`config.mk`:
```
export PLATFORM = asap7
export DESIGN_NAME = pixel_streamer
export DESIGN_NICKNAME = d
export VERILOG_FILES = /design/src/rtl/img_pkg.sv /design/src/rtl/frame_ram.sv /design/src/rtl/pixel_streamer.sv
export SDC_FILE = /design/constraint.sdc
export NUM_CORES = 1
export LEC_CHECK = 0
export ABC_AREA = 1
export BUFFER_PORTS_ARGS = -buffer_cell BUFx2_ASAP7_75t_R
export CAP_MARGIN = 5
export CORE_MARGIN = 1
export CORE_UTILIZATION = 55
export CORNER = TC
export CTS_CLUSTER_DIAMETER = 20
export DETAILED_ROUTE_END_ITERATION = 7
export GPL_ROUTABILITY_DRIVEN = 0
export PLACE_DENSITY = 0.74
export RECOVER_POWER = 25
export SYNTH_ARGS = -nofsm -noshare
export SYNTH_HDL_FRONTEND = slang
export SYNTH_SLANG_ARGS = --single-unit
```
`constraint.sdc`:
```
# times in ps, capacitances in fF
create_clock -name clk -period 620 [get_ports clk]
set_input_delay 31 -clock clk [delete_from_list [all_inputs] [get_ports clk]]
set_output_delay 31 -clock clk [all_outputs]
set_load 2 [all_outputs]
```
`src/rtl/img_pkg.sv`:
```
// img_pkg: shared image defaults (pixel width, frame size) and the stream FSM state type
package img_pkg;
  localparam int DEF_PIX_W = 8;
  localparam int DEF_WIDTH = 4;
  localparam int DEF_HEIGHT = 5;
  typedef enum logic [1:0] {IDLE, LEAD, STREAM, DONE} stream_state_t;
endpackage

```
`src/rtl/frame_ram.sv`:
```
// frame_ram: DEPTH x DW frame store; ports clk, we/wr_addr/wr_data write port, rd_addr -> rd_data registered read, no reset
module frame_ram #(
  parameter int DEPTH = 20,
  parameter int AW = 5,
  parameter int DW = 8
) (
  input  logic          clk,
  input  logic          we,
  input  logic [AW-1:0] wr_addr,
  input  logic [DW-1:0] wr_data,
  input  logic [AW-1:0] rd_addr,
  output logic [DW-1:0] rd_data
);
  logic [DW-1:0] mem [DEPTH];
  always_ff @(posedge clk) begin
    if (we) mem[wr_addr] <= wr_data;
    rd_data <= mem[rd_addr];
  end
endmodule

```
`src/rtl/pixel_streamer.sv`:
```
// pixel_streamer: replays a buffered frame as lead cycle, raster pixel stream, done pulse; ports clk, rst, wr_en/wr_addr/wr_data, start, hold -> enable, pixel_out, last, busy, done
module pixel_streamer import img_pkg::*; #(
  parameter int WIDTH = DEF_WIDTH,
  parameter int HEIGHT = DEF_HEIGHT,
  parameter int PIX_W = DEF_PIX_W,
  localparam int ADDR_W = $clog2(WIDTH * HEIGHT)
) (
  input  logic              clk,
  input  logic              rst,
  input  logic              wr_en,
  input  logic [ADDR_W-1:0] wr_addr,
  input  logic [PIX_W-1:0]  wr_data,
  input  logic              start,
  input  logic              hold,
  output logic              enable,
  output logic [PIX_W-1:0]  pixel_out,
  output logic              last,
  output logic              busy,
  output logic              done
);
  localparam int N = WIDTH * HEIGHT;
  localparam logic [ADDR_W-1:0] LAST = ADDR_W'(N - 1);
  stream_state_t state, state_n;
  logic [ADDR_W-1:0] cur, cur_n, rd_addr;
  logic stall, stall_n;
  logic [PIX_W-1:0] rd_data, pix_q;
  assign busy = state == LEAD || state == STREAM;
  assign done = state == DONE;
  assign enable = busy && !stall;
  assign last = state == STREAM && cur == LAST;
  assign pixel_out = state != STREAM ? '0 : stall ? pix_q : rd_data;
  // cur is the last pixel shown; always prefetch the one after it so a resume needs no extra cycle
  assign rd_addr = (state == STREAM && cur != LAST) ? cur + ADDR_W'(1) : '0;
  frame_ram #(.DEPTH(N), .AW(ADDR_W), .DW(PIX_W)) u_ram (
    .clk(clk),
    .we(wr_en && !busy && wr_addr <= LAST),
    .wr_addr(wr_addr),
    .wr_data(wr_data),
    .rd_addr(rd_addr),
    .rd_data(rd_data)
  );
  always_comb begin
    state_n = state == IDLE ? (start ? LEAD : IDLE) :
              state == DONE ? IDLE :
              hold ? state :
              state == LEAD ? STREAM :
              last ? DONE : STREAM;
    stall_n = busy && hold;
    cur_n = (!busy || hold) ? cur : state == LEAD ? '0 : cur + ADDR_W'(1);
  end
  always_ff @(posedge clk) begin
    if (rst) begin
      state <= IDLE;
      cur <= '0;
      stall <= 1'b0;
      pix_q <= '0;
    end else begin
      state <= state_n;
      cur <= cur_n;
      stall <= stall_n;
      pix_q <= pixel_out;
    end
  end
endmodule

```
-- Yosys cells after proc, flatten, opt, wreduce, memory -nomap -nowiden
Memory sizes are Yosys's and may differ from the RTL's. A register that Yosys moved wholly into a read port is not among the register bits.
Index checks and enable logic that the tools add are counted.
- bits in registers: 16
- RAM bits: 160
- input port bits: 18
- logic and storage cells: 37
- memories: 1
- memory list (name ; words ; bits a word ; read ports ; clocked after memory_dff ; write ports ; RTL line ; source):
    u_ram.mem ; 20 ; 8 ; 1 ; 1 ; 1 ; frame_ram.sv:14 ; logic [DW-1:0] mem [DEPTH];
- $add $sub $neg: 1
- $lt $le $gt $ge: 1
- equal/unequal tests: 7
- muxes and demuxes: 12
- reductions and logical operators: 11
- operator list (kind ; count):
    $mux 8 ; 2
    $mux 5 ; 2
    $logic_and 1x1->1 ; 6
    $mux 2 ; 3
    $add 5x1->5 const B ; 1
    $eq 5x5->1 const B ; 1
    $le 5x5->1 const B ; 1
    $mux 1 ; 5
    $ne 5x5->1 const B ; 1
    $eq 2x2->1 const B ; 2
    $ne 3x1->1 const B ; 1
    $eq 2x1->1 const B ; 1
    $logic_not 1->1 ; 2
    $logic_not 2->1 ; 1
    $logic_or 1x1->1 ; 2
    $ne 2x2->1 const B ; 1

-- Longest topological paths before layout
Gate-level depths: netlist (run 1).
- depth after elaboration: 7
- depth in mapped cells: 11
- gate-level depth less buffers: 9

-- By module
Synthesis (run 1) repeated with hierarchy kept, for this count alone.
- cells, all modules: 1126
- area total of the unflattened synthesis: 140.566 sq um
- modules (own cells, without submodules) (module ; times used ; cells an instance ; area each (sq um)):
    frame_ram ; 1 ; 1016 ; 125.796
    pixel_streamer ; 1 ; 110 ; 14.770

-- Worst setup path after synthesis (run 1)
OpenSTA, ideal clock, no wires.
- kind: reg2reg
- start point: register cur[1]
- end point: register u_ram.rd_data[0] (read register of u_ram.mem)
- library setup time: 21.0 ps
- arrival time: 273.7 ps
- required time: 599.0 ps
- setup slack: 325.3 ps
- cell stages (with the launch flop): 10
- buffers on the path: 1
- cell sequence: DFFHQNx1 NOR2x1 AND2x2 NAND2x1 XOR2x2 AND2x2 BUFx3 INVx2 OAI21x1 OAI21x1
- cells in the longest elaborated chain, start to end: 3
- ends and longest elaborated chain (element ; RTL line ; source):
    from (decl) ; pixel_streamer.sv:24 ; logic [ADDR_W-1:0] cur, cur_n, rd_addr;
    from (signal assigned) ; pixel_streamer.sv:59 ; cur <= cur_n;
    parallel branches: the longest is 2 deep, another holds $add 5x1->5 ; - ;
    $mux 5 (*) ; pixel_streamer.sv:33 ; assign rd_addr = (state == STREAM && cur != LAST) ? cur + ADDR_W'(1) : '0;
    to (decl) ; frame_ram.sv:12 ; output logic [DW-1:0] rd_data
Mark *: on every way between the ends.
A chain may end at the register's enable or synchronous reset.

-- Worst setup path in the final report (run 1)
- start point: register state[0]
- end point: output pixel_out[3]
- cells in the longest elaborated chain, start to end: 2
- ends and longest elaborated chain (element ; RTL line ; source):
    from (decl) ; pixel_streamer.sv:23 ; stream_state_t state, state_n;
    from (signal assigned) ; pixel_streamer.sv:58 ; state <= state_n;
    $ne 2x2->1 ; pixel_streamer.sv:31 ; assign pixel_out = state != STREAM ? '0 : stall ? pix_q : rd_data;
    $mux 8 ; pixel_streamer.sv:31 ;
    to (decl) ; pixel_streamer.sv:16 ; output logic [PIX_W-1:0] pixel_out,
Every way passes these cells.

==> impl_metrics.yaml, run 1 <==
synthesis:
  synth-async-reset-ratio: 0
  ys_seq_area_frac: 0.353
  yosysTopAreaCell: "DFFHQNx1"
  synthTopCellsByCount: "NAND2x1, DFFHQNx1, INVx1"
  ys_warn_count: 1
  ys_seq_elements: 184
  netlist_instances: 1253
  avgSynthCellArea_um2: 0.121
  syn-num-nets: 1271
  ys.flop_type: "DFFHQNx1"
  synth_cell_type_count: 28
  yosysMostFrequentCell: "NAND2x1"
  ys_top_cells_by_area: "DFFHQNx1, NAND2x1, OAI21x1"
  syn_area_um2: 152
  synth.top_cell.area_share: 0.353
finish:
  register_area_um2: 53.7
  syn2layout_area_growth_pct: 2.57
  layoutNonFillerInstCount: 1368
  fin_area_um2: 156
  antenna_cells: 0
  fin_util: 0.571
  multi_input_area_um2: 81.1
  fillCellCount: 1481
  layout-drive-gt1-share: 0.132
  fin_nets: 1251
global_route:
  grt_max_degree: 51
  grtUsageTotal: 0.108
  grt-ovfl-total: 0
  grt_pass1_vias: 8735
  grt_pass1_wl_um: 4700
placed_design:
  portBuffers: 29
  place_area_um2: 149
  dp.cells: 1321
  dp_hpwl_um: 2110
floorplan:
  coreArea_um2: 273
  die_h_um: 18.6
  io_pins: 30
  fp.dieArea_um2: 347
  std_cell_rows: 61
  fp.dieW_um: 18.6
  start_util: 0.556
route:
  detail_route.vias_per_cell: 7.10
  num_vias: 9711
  drt_iter0_drc: 162
  drc: 0
  drt_pass1_iterations: 4
  wire_per_inst_um: 2.23
  wl_um: 3050
  antenna_left: 0
clock_network:
  ctsResizeCount: 0
  cts_setup_buffers: 0
  clockBufferDepth: 2
  cts.sinks: 184
  cts.clk_slew.worst_paths_ps: 20
  hold_buffers: 14
  cts_tree: "built"
  root_buffer: "BUFx4"
  htree_levels: 4
  cts_buffers: 17
  clock_latency_ps: 88
timing:
  hold_viol_final: 0
  tightest_slew_ps: 262
  setup_violations: 0
  slew_violations: 0
  timing.setup.tns_ps: 0
  rsz0062_at_grt: "false"
  slew_headroom: 0.182
  fin_skew_ps: 6.61
  period_minus_slack_ps: 496
  finalCritPeriodShare: 0.801
  timing.fmax_mhz: 2010
power:
  switching_share: 0.315
  pwr-share-comb: 0.257
  p_per_area_nw_per_um2: 7080
  power.switching_uw: 348
  power.internal_uw: 756
  pwr-share-clk: 0.287
  power_uw: 1100
  vdd_ir_drop_max_mv: 3.50
  leakagePower_uw: 0.134
  seq_power_share: 0.456
setup_path:
  path_class: "reg -> out"
  r2r_slack_ps: 130
  crit_path_frequent_cell: "BUFx2"
  slowest_delay_ps: 97
  cp_top_family: "buffers and inverters"
  worst_ep_required_time_ps: 589
  critPathMaxFanout: 24
  crit_chain: "INVx1 -> NOR2x1 -> BUFx2 -> OA211x2 -> BUFx2"
  critPathSlowestCell: "NOR2x1"
  cp-start-kind: "flip-flop"
  endpoint_kind: "output port"
  path_buf_inv: 3
  arrival_ps: 465
run_status:
  status: "finished clean"
hold_path:
  min_path_type: "in -> reg"
job:
  maxCapViolations: 0
[power groups by stage]
| stage | clock network, µW | registers [µW] | logic [µW] |
|---|---|---|---|
| global placement | 0 | 517 | 280 |
| floorplan | 0 | 509 | 263 |
| global route | 327 | 506 | 299 |
| finish | 316 | 504 | 284 |
| CTS | 317 | 504 | 285 |
| detailed placement | 0 | 518 | 282 |
[path summary, 6_finish.rpt]
kind                   start          endpoint  cells past startpoint
max                 state[0]      pixel_out[3]                      5
min                     hold          state[0]                      5
max reg2reg         state[0]  u_ram.rd_data[2]                      9
min reg2reg  u_ram.mem[9][7]   u_ram.mem[9][7]                      2
[stage by stage]
stage	setup slack [ps]	hold slack [ps]
after floorplan	325	25.7
after global placement	198	48.4
after detailed placement	196	47.5
after CTS	190	0.408
after global routing	108	3.88
final	124	6.54
[cell usage in the layout, fill, tap and decap left out, types with 5 or more instances in the layout]
cell,n
NAND2x2,15
AND2x2,15
NAND3x1,16
DFFHQNx1,184
NAND2x1,337
NOR2x1,74
XOR2x2,5
BUFx10,18
OR3x1,11
BUFx2,46
AND3x1,22
INVx1,162
OA211x2,9
OAI21x1,160
NOR3x1,8
AOI21x1,50
OA21x2,30
AO21x1,55
BUFx3,7
[worst reg2reg max path, stage by stage, from the launching register on]
cell and delay, ps:
DFFHQNx1 82, INVx1 20, NOR2x1 115, NAND2x1 36, BUFx3 71, NOR2x1 68
OAI21x1 18, AOI21x1 20, NOR3x1 22, OAI21x1 21
[final cells by class]
cell class	count	area share
Multi-Input combinational cell	812	0.520
Sequential cell	184	0.344
Clock buffer	24	0.0318
Clock inverter	8	0.00805
Inverter	165	0.0468
Timing Repair Buffer	53	0.0259
Tap cell	122	0.0228
[sequential cells by signal, indices dropped and copies added, names as in the netlist]
name / count
u_ram.mem: 160
u_ram.rd_data: 8
pix_q: 8
cur: 5
state: 2
stall: 1
[cells by family (layout without fill, tap and decap cells)]
family / count (synthesis) / in the layout / share of synthesized area
XOR/XNOR: 6 / 6 / 0.00633
AO/OA/AOI/OAI: 307 / 307 / 0.222
buffers and inverters: 257 / 250 / 0.109
flip-flops: 184 / 184 / 0.353
AND/OR/NAND/NOR: 499 / 499 / 0.309
[metal layers]
metal  vias to the layer above  global-route usage  wire length [µm]
M4                          30              0.0225               261
M6                           0                   0                 0
M2                        5372               0.265              1200
M3                         456               0.224              1560
M1                        3851                   -                 -
M7                           -                   0                 0
M5                           2              0.0139                28
(Power assumes the default switching activity.)
==> inputs of run 2 (changes only) <==
--- a/config.mk
+++ b/config.mk
@@ -14,7 +14,7 @@
 export CTS_CLUSTER_DIAMETER = 20
 export DETAILED_ROUTE_END_ITERATION = 7
 export GPL_ROUTABILITY_DRIVEN = 0
-export PLACE_DENSITY = 0.74
+export PLACE_DENSITY = 0.77
 export RECOVER_POWER = 25
 export SYNTH_ARGS = -nofsm -noshare
 export SYNTH_HDL_FRONTEND = slang
==> constraint.sdc (replaced) <==
# times in ps, capacitances in fF
create_clock -name clk -period 450 [get_ports clk]
set_input_delay 22.5 -clock clk [delete_from_list [all_inputs] [get_ports clk]]
set_output_delay 22.5 -clock clk [all_outputs]
set_load 2 [all_outputs]
==> run 2 against run 1 <==
Effect of this change:
- non-clock buffer count increased by 10
- die area unchanged
- first-iteration DRC count increased by 44%
- global-route usage increased by 0.070 points
- clock power increased by 48%
- critical path type unchanged
==> impl_metrics.yaml, run 2 (synthesized netlist as in run 1, its figures left out) <==
run_status:
  status: "finished clean"
setup_path:
  arrival_ps: 377
  cp-start-kind: "flip-flop"
  worst_ep_required_time_ps: 428
  critPathMaxFanout: 19
  endpoint_kind: "output port"
  path_class: "reg -> out"
global_route:
  grt_pass1_vias: 8756
  grt_max_degree: 57
  grtUsageTotal: 0.109
  grt_pass1_wl_um: 4690
  grt-ovfl-total: 0
clock_network:
  cts.sinks: 184
  cts_setup_buffers: 0
  cts_tree: "built"
  root_buffer: "BUFx4"
  clockBufferDepth: 2
  cts.clk_slew.worst_paths_ps: 18
  clock_latency_ps: 93
  htree_levels: 4
  cts_buffers: 17
route:
  wl_m4_um: 250
  num_vias: 9672
  drt_iter0_drc: 233
  wire_per_inst_um: 2.22
  detail_route.vias_per_cell: 7.02
  antenna_left: 0
  drt_pass1_iterations: 4
  wl_um: 3060
  wl_m3_um: 1600
  wl_m2_um: 1170
  drc: 0
finish:
  multi_input_area_um2: 81.3
  layoutNonFillerInstCount: 1377
  fillCellCount: 1450
  largest_reg_flops: 160
  register_area_um2: 53.7
  top_register: "u_ram.mem"
  mostFrequentLayoutCells: "NAND2x1, DFFHQNx1, INVx1"
  syn2layout_area_growth_pct: 3.55
  layout-drive-gt1-share: 0.140
  final_common_cell: "NAND2x1"
  fin_area_um2: 157
  antenna_cells: 0
  reg_top3: "u_ram.mem (160), pix_q (8), u_ram.rd_data (8)"
  fin_nets: 1261
floorplan:
  start_util: 0.556
  std_cell_rows: 61
  coreArea_um2: 273
  fp.dieW_um: 18.6
  io_pins: 30
  die_h_um: 18.6
  fp.dieArea_um2: 347
timing:
  hold_viol_final: 0
  tightest_slew_ps: 161
  slew_violations: 0
  slew_headroom: 0.497
  setup_slack_ps: 50.6
  hold_ws_ps: 0.669
  setup_violations: 0
  fin_skew_ps: 13.0
  period_minus_slack_ps: 399
  timing.setup.tns_ps: 0
  finalCritPeriodShare: 0.887
  rsz0062_at_grt: "false"
  timing.fmax_mhz: 2500
placed_design:
  place_ws_ps: 87.1
  portBuffers: 29
  dp_hpwl_um: 2150
  place_area_um2: 150
  dp.cells: 1327
power:
  p_per_area_nw_per_um2: 9930
  leakagePower_uw: 0.138
  vdd_ir_drop_max_mv: 4.83
job:
  maxCapViolations: 0
hold_path:
  min_path_type: "in -> reg"
run 2: cell count changes in the layout (fill, tap and decap cells not counted), moves of 2 or more:
| cell | before | now |
|---|---|---|
| BUFx2 | 46 | 54 |
| BUFx6f | 1 | 6 |
| BUFx24 | 2 | 5 |
| AND3x1 | 22 | 20 |
| AND3x4 | 0 | 2 |
| BUFx10 | 18 | 16 |
| INVx5 | 2 | 0 |
| INVx6 | 2 | 0 |
run 2: power breakdown:
part / total (µW) / internal, µW / switching, µW
Clock: 468 / 290 / 179
Combinational: 401 / 161 / 240
Sequential: 693 / 644 / 49.0
Total: 1560 / 1100 / 467
run 2: stage by stage:
stage / util / power (µW)
detailed placement: 0.549 / 1110
CTS: 0.576 / 1570
finish: 0.576 / 1560
floorplan: - / 1060
global route: 0.576 / 1600
global placement: 0.549 / 1110
run 2: what timing repair did:
action | CTS | global route
resized for setup | 0 | 0
hold endpoints to repair | 84 | 4
hold buffers | 15 | 4
run 2: layout make-up:
type                    instances  area share
multi-input cells             812       0.517
flip-flops and latches        184       0.341
inverters                     165      0.0463
clock buffers                  30      0.0398
repair buffers                 63      0.0327
well taps                     122      0.0226
clock inverters                 1    0.000463
run 2: final timing paths:
kind,end,slack [ps],startpoint,depth (start not counted)
max,pixel_out[6],51,state[0],5
min,u_ram.mem[15][1],0.7,wr_data[1],4
max reg2reg,u_ram.rd_data[4],59,state[0],8
min reg2reg,u_ram.mem[13][4],66,u_ram.mem[13][4],2
run 2: metal layers:
layer / part of all wire / track usage
M7: 0 / 0
M3: 0.52 / 0.234
M6: 0 / 0
M4: 0.082 / 0.0221
M5: 0.011 / 0.0167
M2: 0.38 / 0.255
run 2: worst max-delay path, stage by stage, from the launching register on:
cell,delay [ps]
DFFHQNx1,79
INVx1,22
NOR2x1,35
BUFx2,60
OA211x2,58
BUFx2,24
==> inputs of run 3 (changes only) <==
--- a/config.mk
+++ b/config.mk
@@ -18,4 +18,6 @@
 export RECOVER_POWER = 25
 export SYNTH_ARGS = -nofsm -noshare
 export SYNTH_HDL_FRONTEND = slang
+export SYNTH_HIERARCHICAL = 1
+export SYNTH_MINIMUM_KEEP_SIZE = 0
 export SYNTH_SLANG_ARGS = --single-unit
==> constraint.sdc (replaced) <==
# times in ps, capacitances in fF
create_clock -name clk -period 450 [get_ports clk]
set_input_delay 22.5 -clock clk [delete_from_list [all_inputs] [get_ports clk]]
set_output_delay 22.5 -clock clk [all_outputs]
set_load 5 [all_outputs]
==> run 3 against run 2 <==
Effect of this change:
- wire length down 17%
- die area decreased by 6.7%
- combinational power fell by 44%
- global-route usage shrank 1.1 points
- setup slack got worse by 13 ps
- core utilization up 0.93 points
- critical path depth up 4
- largest power group unchanged
- critical path type is now reg -> reg
- highest routed layer unchanged
==> impl_metrics.yaml, run 3 <==
timing:
  setup_violations: 0
  rsz0062_at_grt: "false"
  fin_skew_ps: 6.55
  timing.setup.tns_ps: 0
  timing.fmax_mhz: 2430
  tightest_slew_ps: 267
  period_minus_slack_ps: 412
  slew_violations: 0
  finalCritPeriodShare: 0.916
  slew_headroom: 0.166
  hold_viol_final: 0
finish:
  fin_area_um2: 146
  antenna_cells: 0
  register_area_um2: 53.7
  fin_nets: 1161
  syn2layout_area_growth_pct: 3.92
  mostFrequentLayoutCells: "DFFHQNx1, NAND2x1, NOR2x1"
  multi_input_area_um2: 69.8
  fin_util: 0.586
  layout-drive-gt1-share: 0.178
  largest_reg_flops: 160
  top_register: "u_ram/mem"
  reg_top3: "u_ram/mem (160), pix_q (8), u_ram/rd_data (8)"
  fillCellCount: 1361
  layoutNonFillerInstCount: 1272
  final_common_cell: "DFFHQNx1"
clock_network:
  cts.clk_slew.worst_paths_ps: 19
  root_buffer: "BUFx4"
  htree_levels: 4
  cts_setup_buffers: 0
  cts.sinks: 184
  clockBufferDepth: 2
  cts_tree: "built"
  clock_latency_ps: 88
  cts_buffers: 17
route:
  top_layer_used: "M5"
  antenna_left: 0
  drt_pass1_iterations: 4
  num_vias: 8839
  wl_m3_um: 1220
  wire_per_inst_um: 1.99
  wl_m4_um: 208
  drc: 0
  detail_route.vias_per_cell: 6.95
  wl_m2_um: 1060
  drt_iter0_drc: 192
  wl_um: 2530
setup_path:
  crit_chain: "NAND2x2 -> NOR2x1 -> BUFx6f -> AND2x2 -> NOR2x1 -> OAI21x1 -> AOI21x1 -> NOR2x1 -> AOI21x1"
  crit_start: "state[0]"
  crit_path_frequent_cell: "NOR2x1"
  cp_top_family: "simple AND/OR/NAND/NOR gates"
  cp-start-kind: "flip-flop"
  endpoint_kind: "flip-flop"
  critPathMaxFanout: 86
  worst_ep_required_time_ps: 520
  path_class: "reg -> reg"
  path_buf_inv: 1
  arrival_ps: 482
  rr_startpoint: "state[0]"
  critPathSlowestCell: "DFFHQNx1"
  slowest_delay_ps: 72
synthesis:
  syn-num-nets: 1144
  yosysMostFrequentCell: "DFFHQNx1"
  ys_seq_elements: 184
  syn_area_um2: 141
  synth_compound_area_frac: 0.241
  netlist_instances: 1126
  synthTopCellsByCount: "DFFHQNx1, NAND2x1, NOR2x1"
  synth_fa_ha_area_frac: 0
  ys_warn_count: 33
  synth-async-reset-ratio: 0
  ys_top_cells_by_area: "DFFHQNx1, NAND2x1, NOR2x1"
  synth.top_cell.area_share: 0.382
  synth_comb_area_leader: "simple AND/OR/NAND/NOR gates"
  synthXorXnorAreaFrac: 0.00342
  avgSynthCellArea_um2: 0.125
  synth_cell_type_count: 33
  yosysTopAreaCell: "DFFHQNx1"
  ys.flop_type: "DFFHQNx1"
  ys_seq_area_frac: 0.382
  synthSimpleGateAreaFrac: 0.262
floorplan:
  die_h_um: 18.0
  start_util: 0.563
  fp.dieArea_um2: 323
  fp.dieW_um: 18.0
  std_cell_rows: 58
  io_pins: 30
  coreArea_um2: 249
global_route:
  grt_pass1_wl_um: 4050
  grt-ovfl-total: 0
  grt_pass1_vias: 8061
  grtUsageTotal: 0.0978
  grt_max_degree: 87
run_status:
  status: "finished clean"
job:
  maxCapViolations: 0
placed_design:
  place_area_um2: 138
  dp_hpwl_um: 1630
  portBuffers: 29
  dp.cells: 1205
hold_path:
  min_path_type: "in -> reg"
  min_from: "rst"
power:
  vdd_ir_drop_max_mv: 3.68
  leakagePower_uw: 0.132
  p_per_area_nw_per_um2: 8870
[run 3: path summary, 6_finish.rpt]
| check | slack (ps) | cells after the start | to |
|---|---|---|---|
| setup / recovery | 38 | 9 | u_ram/rd_data[2] |
| hold / removal | 9 | 5 | cur[4] |
| setup reg to reg | 38 | 9 | u_ram/rd_data[2] |
| hold reg to reg | 65 | 2 | u_ram/mem[16][1] |
[run 3: kinds of logic after synthesis]
logic type / Yosys count
and+or+nand+nor: 384
AOI/OAI and AO/OA: 330
buffers and inverters: 225
xor gates and xnor gates: 3
DFF: 184
[run 3: metrics by stage]
stage	setup WS (ps)	power [µW]	hold WS (ps)
after detailed placement	70.8	864	52.5
final	37.8	1300	9.33
after floorplan	133	846	33.3
after global routing	41.0	1330	7.64
after global placement	77.4	862	52.3
after CTS	69.0	1300	0.114
[run 3: worst min-delay path: cells and delay by family]
family          cells  cell delay [ps]
compound gates      1               12
buf+inv             4               74
[run 3: cell type report]
cell class,count,area share
timing repair buffer,71,0.0377
sequential,184,0.367
tap,116,0.0232
clock inverter,10,0.0134
clock buffer,22,0.0333
multi-input combinational,717,0.478
inverter,152,0.0470
[run 3: what timing repair did]
item                      4_1_cts  5_1_grt
hold buffers                   33        2
hold endpoints to repair       52        6
resized for setup               0        0
[run 3: where the power goes]
group	internal, µW	total, µW	switching (µW)
clock	243	445	202
combinational	102	223	121
sequential	600	628	28.5
total	945	1300	351
[run 3: routing by layer]
metal | vias to the layer above | GRT usage
M1 | 3568 | -
M6 | 0 | 0
M4 | 36 | 0.0185
M3 | 402 | 0.195
M5 | 0 | 0.0194
M2 | 4833 | 0.243
M7 | - | 0
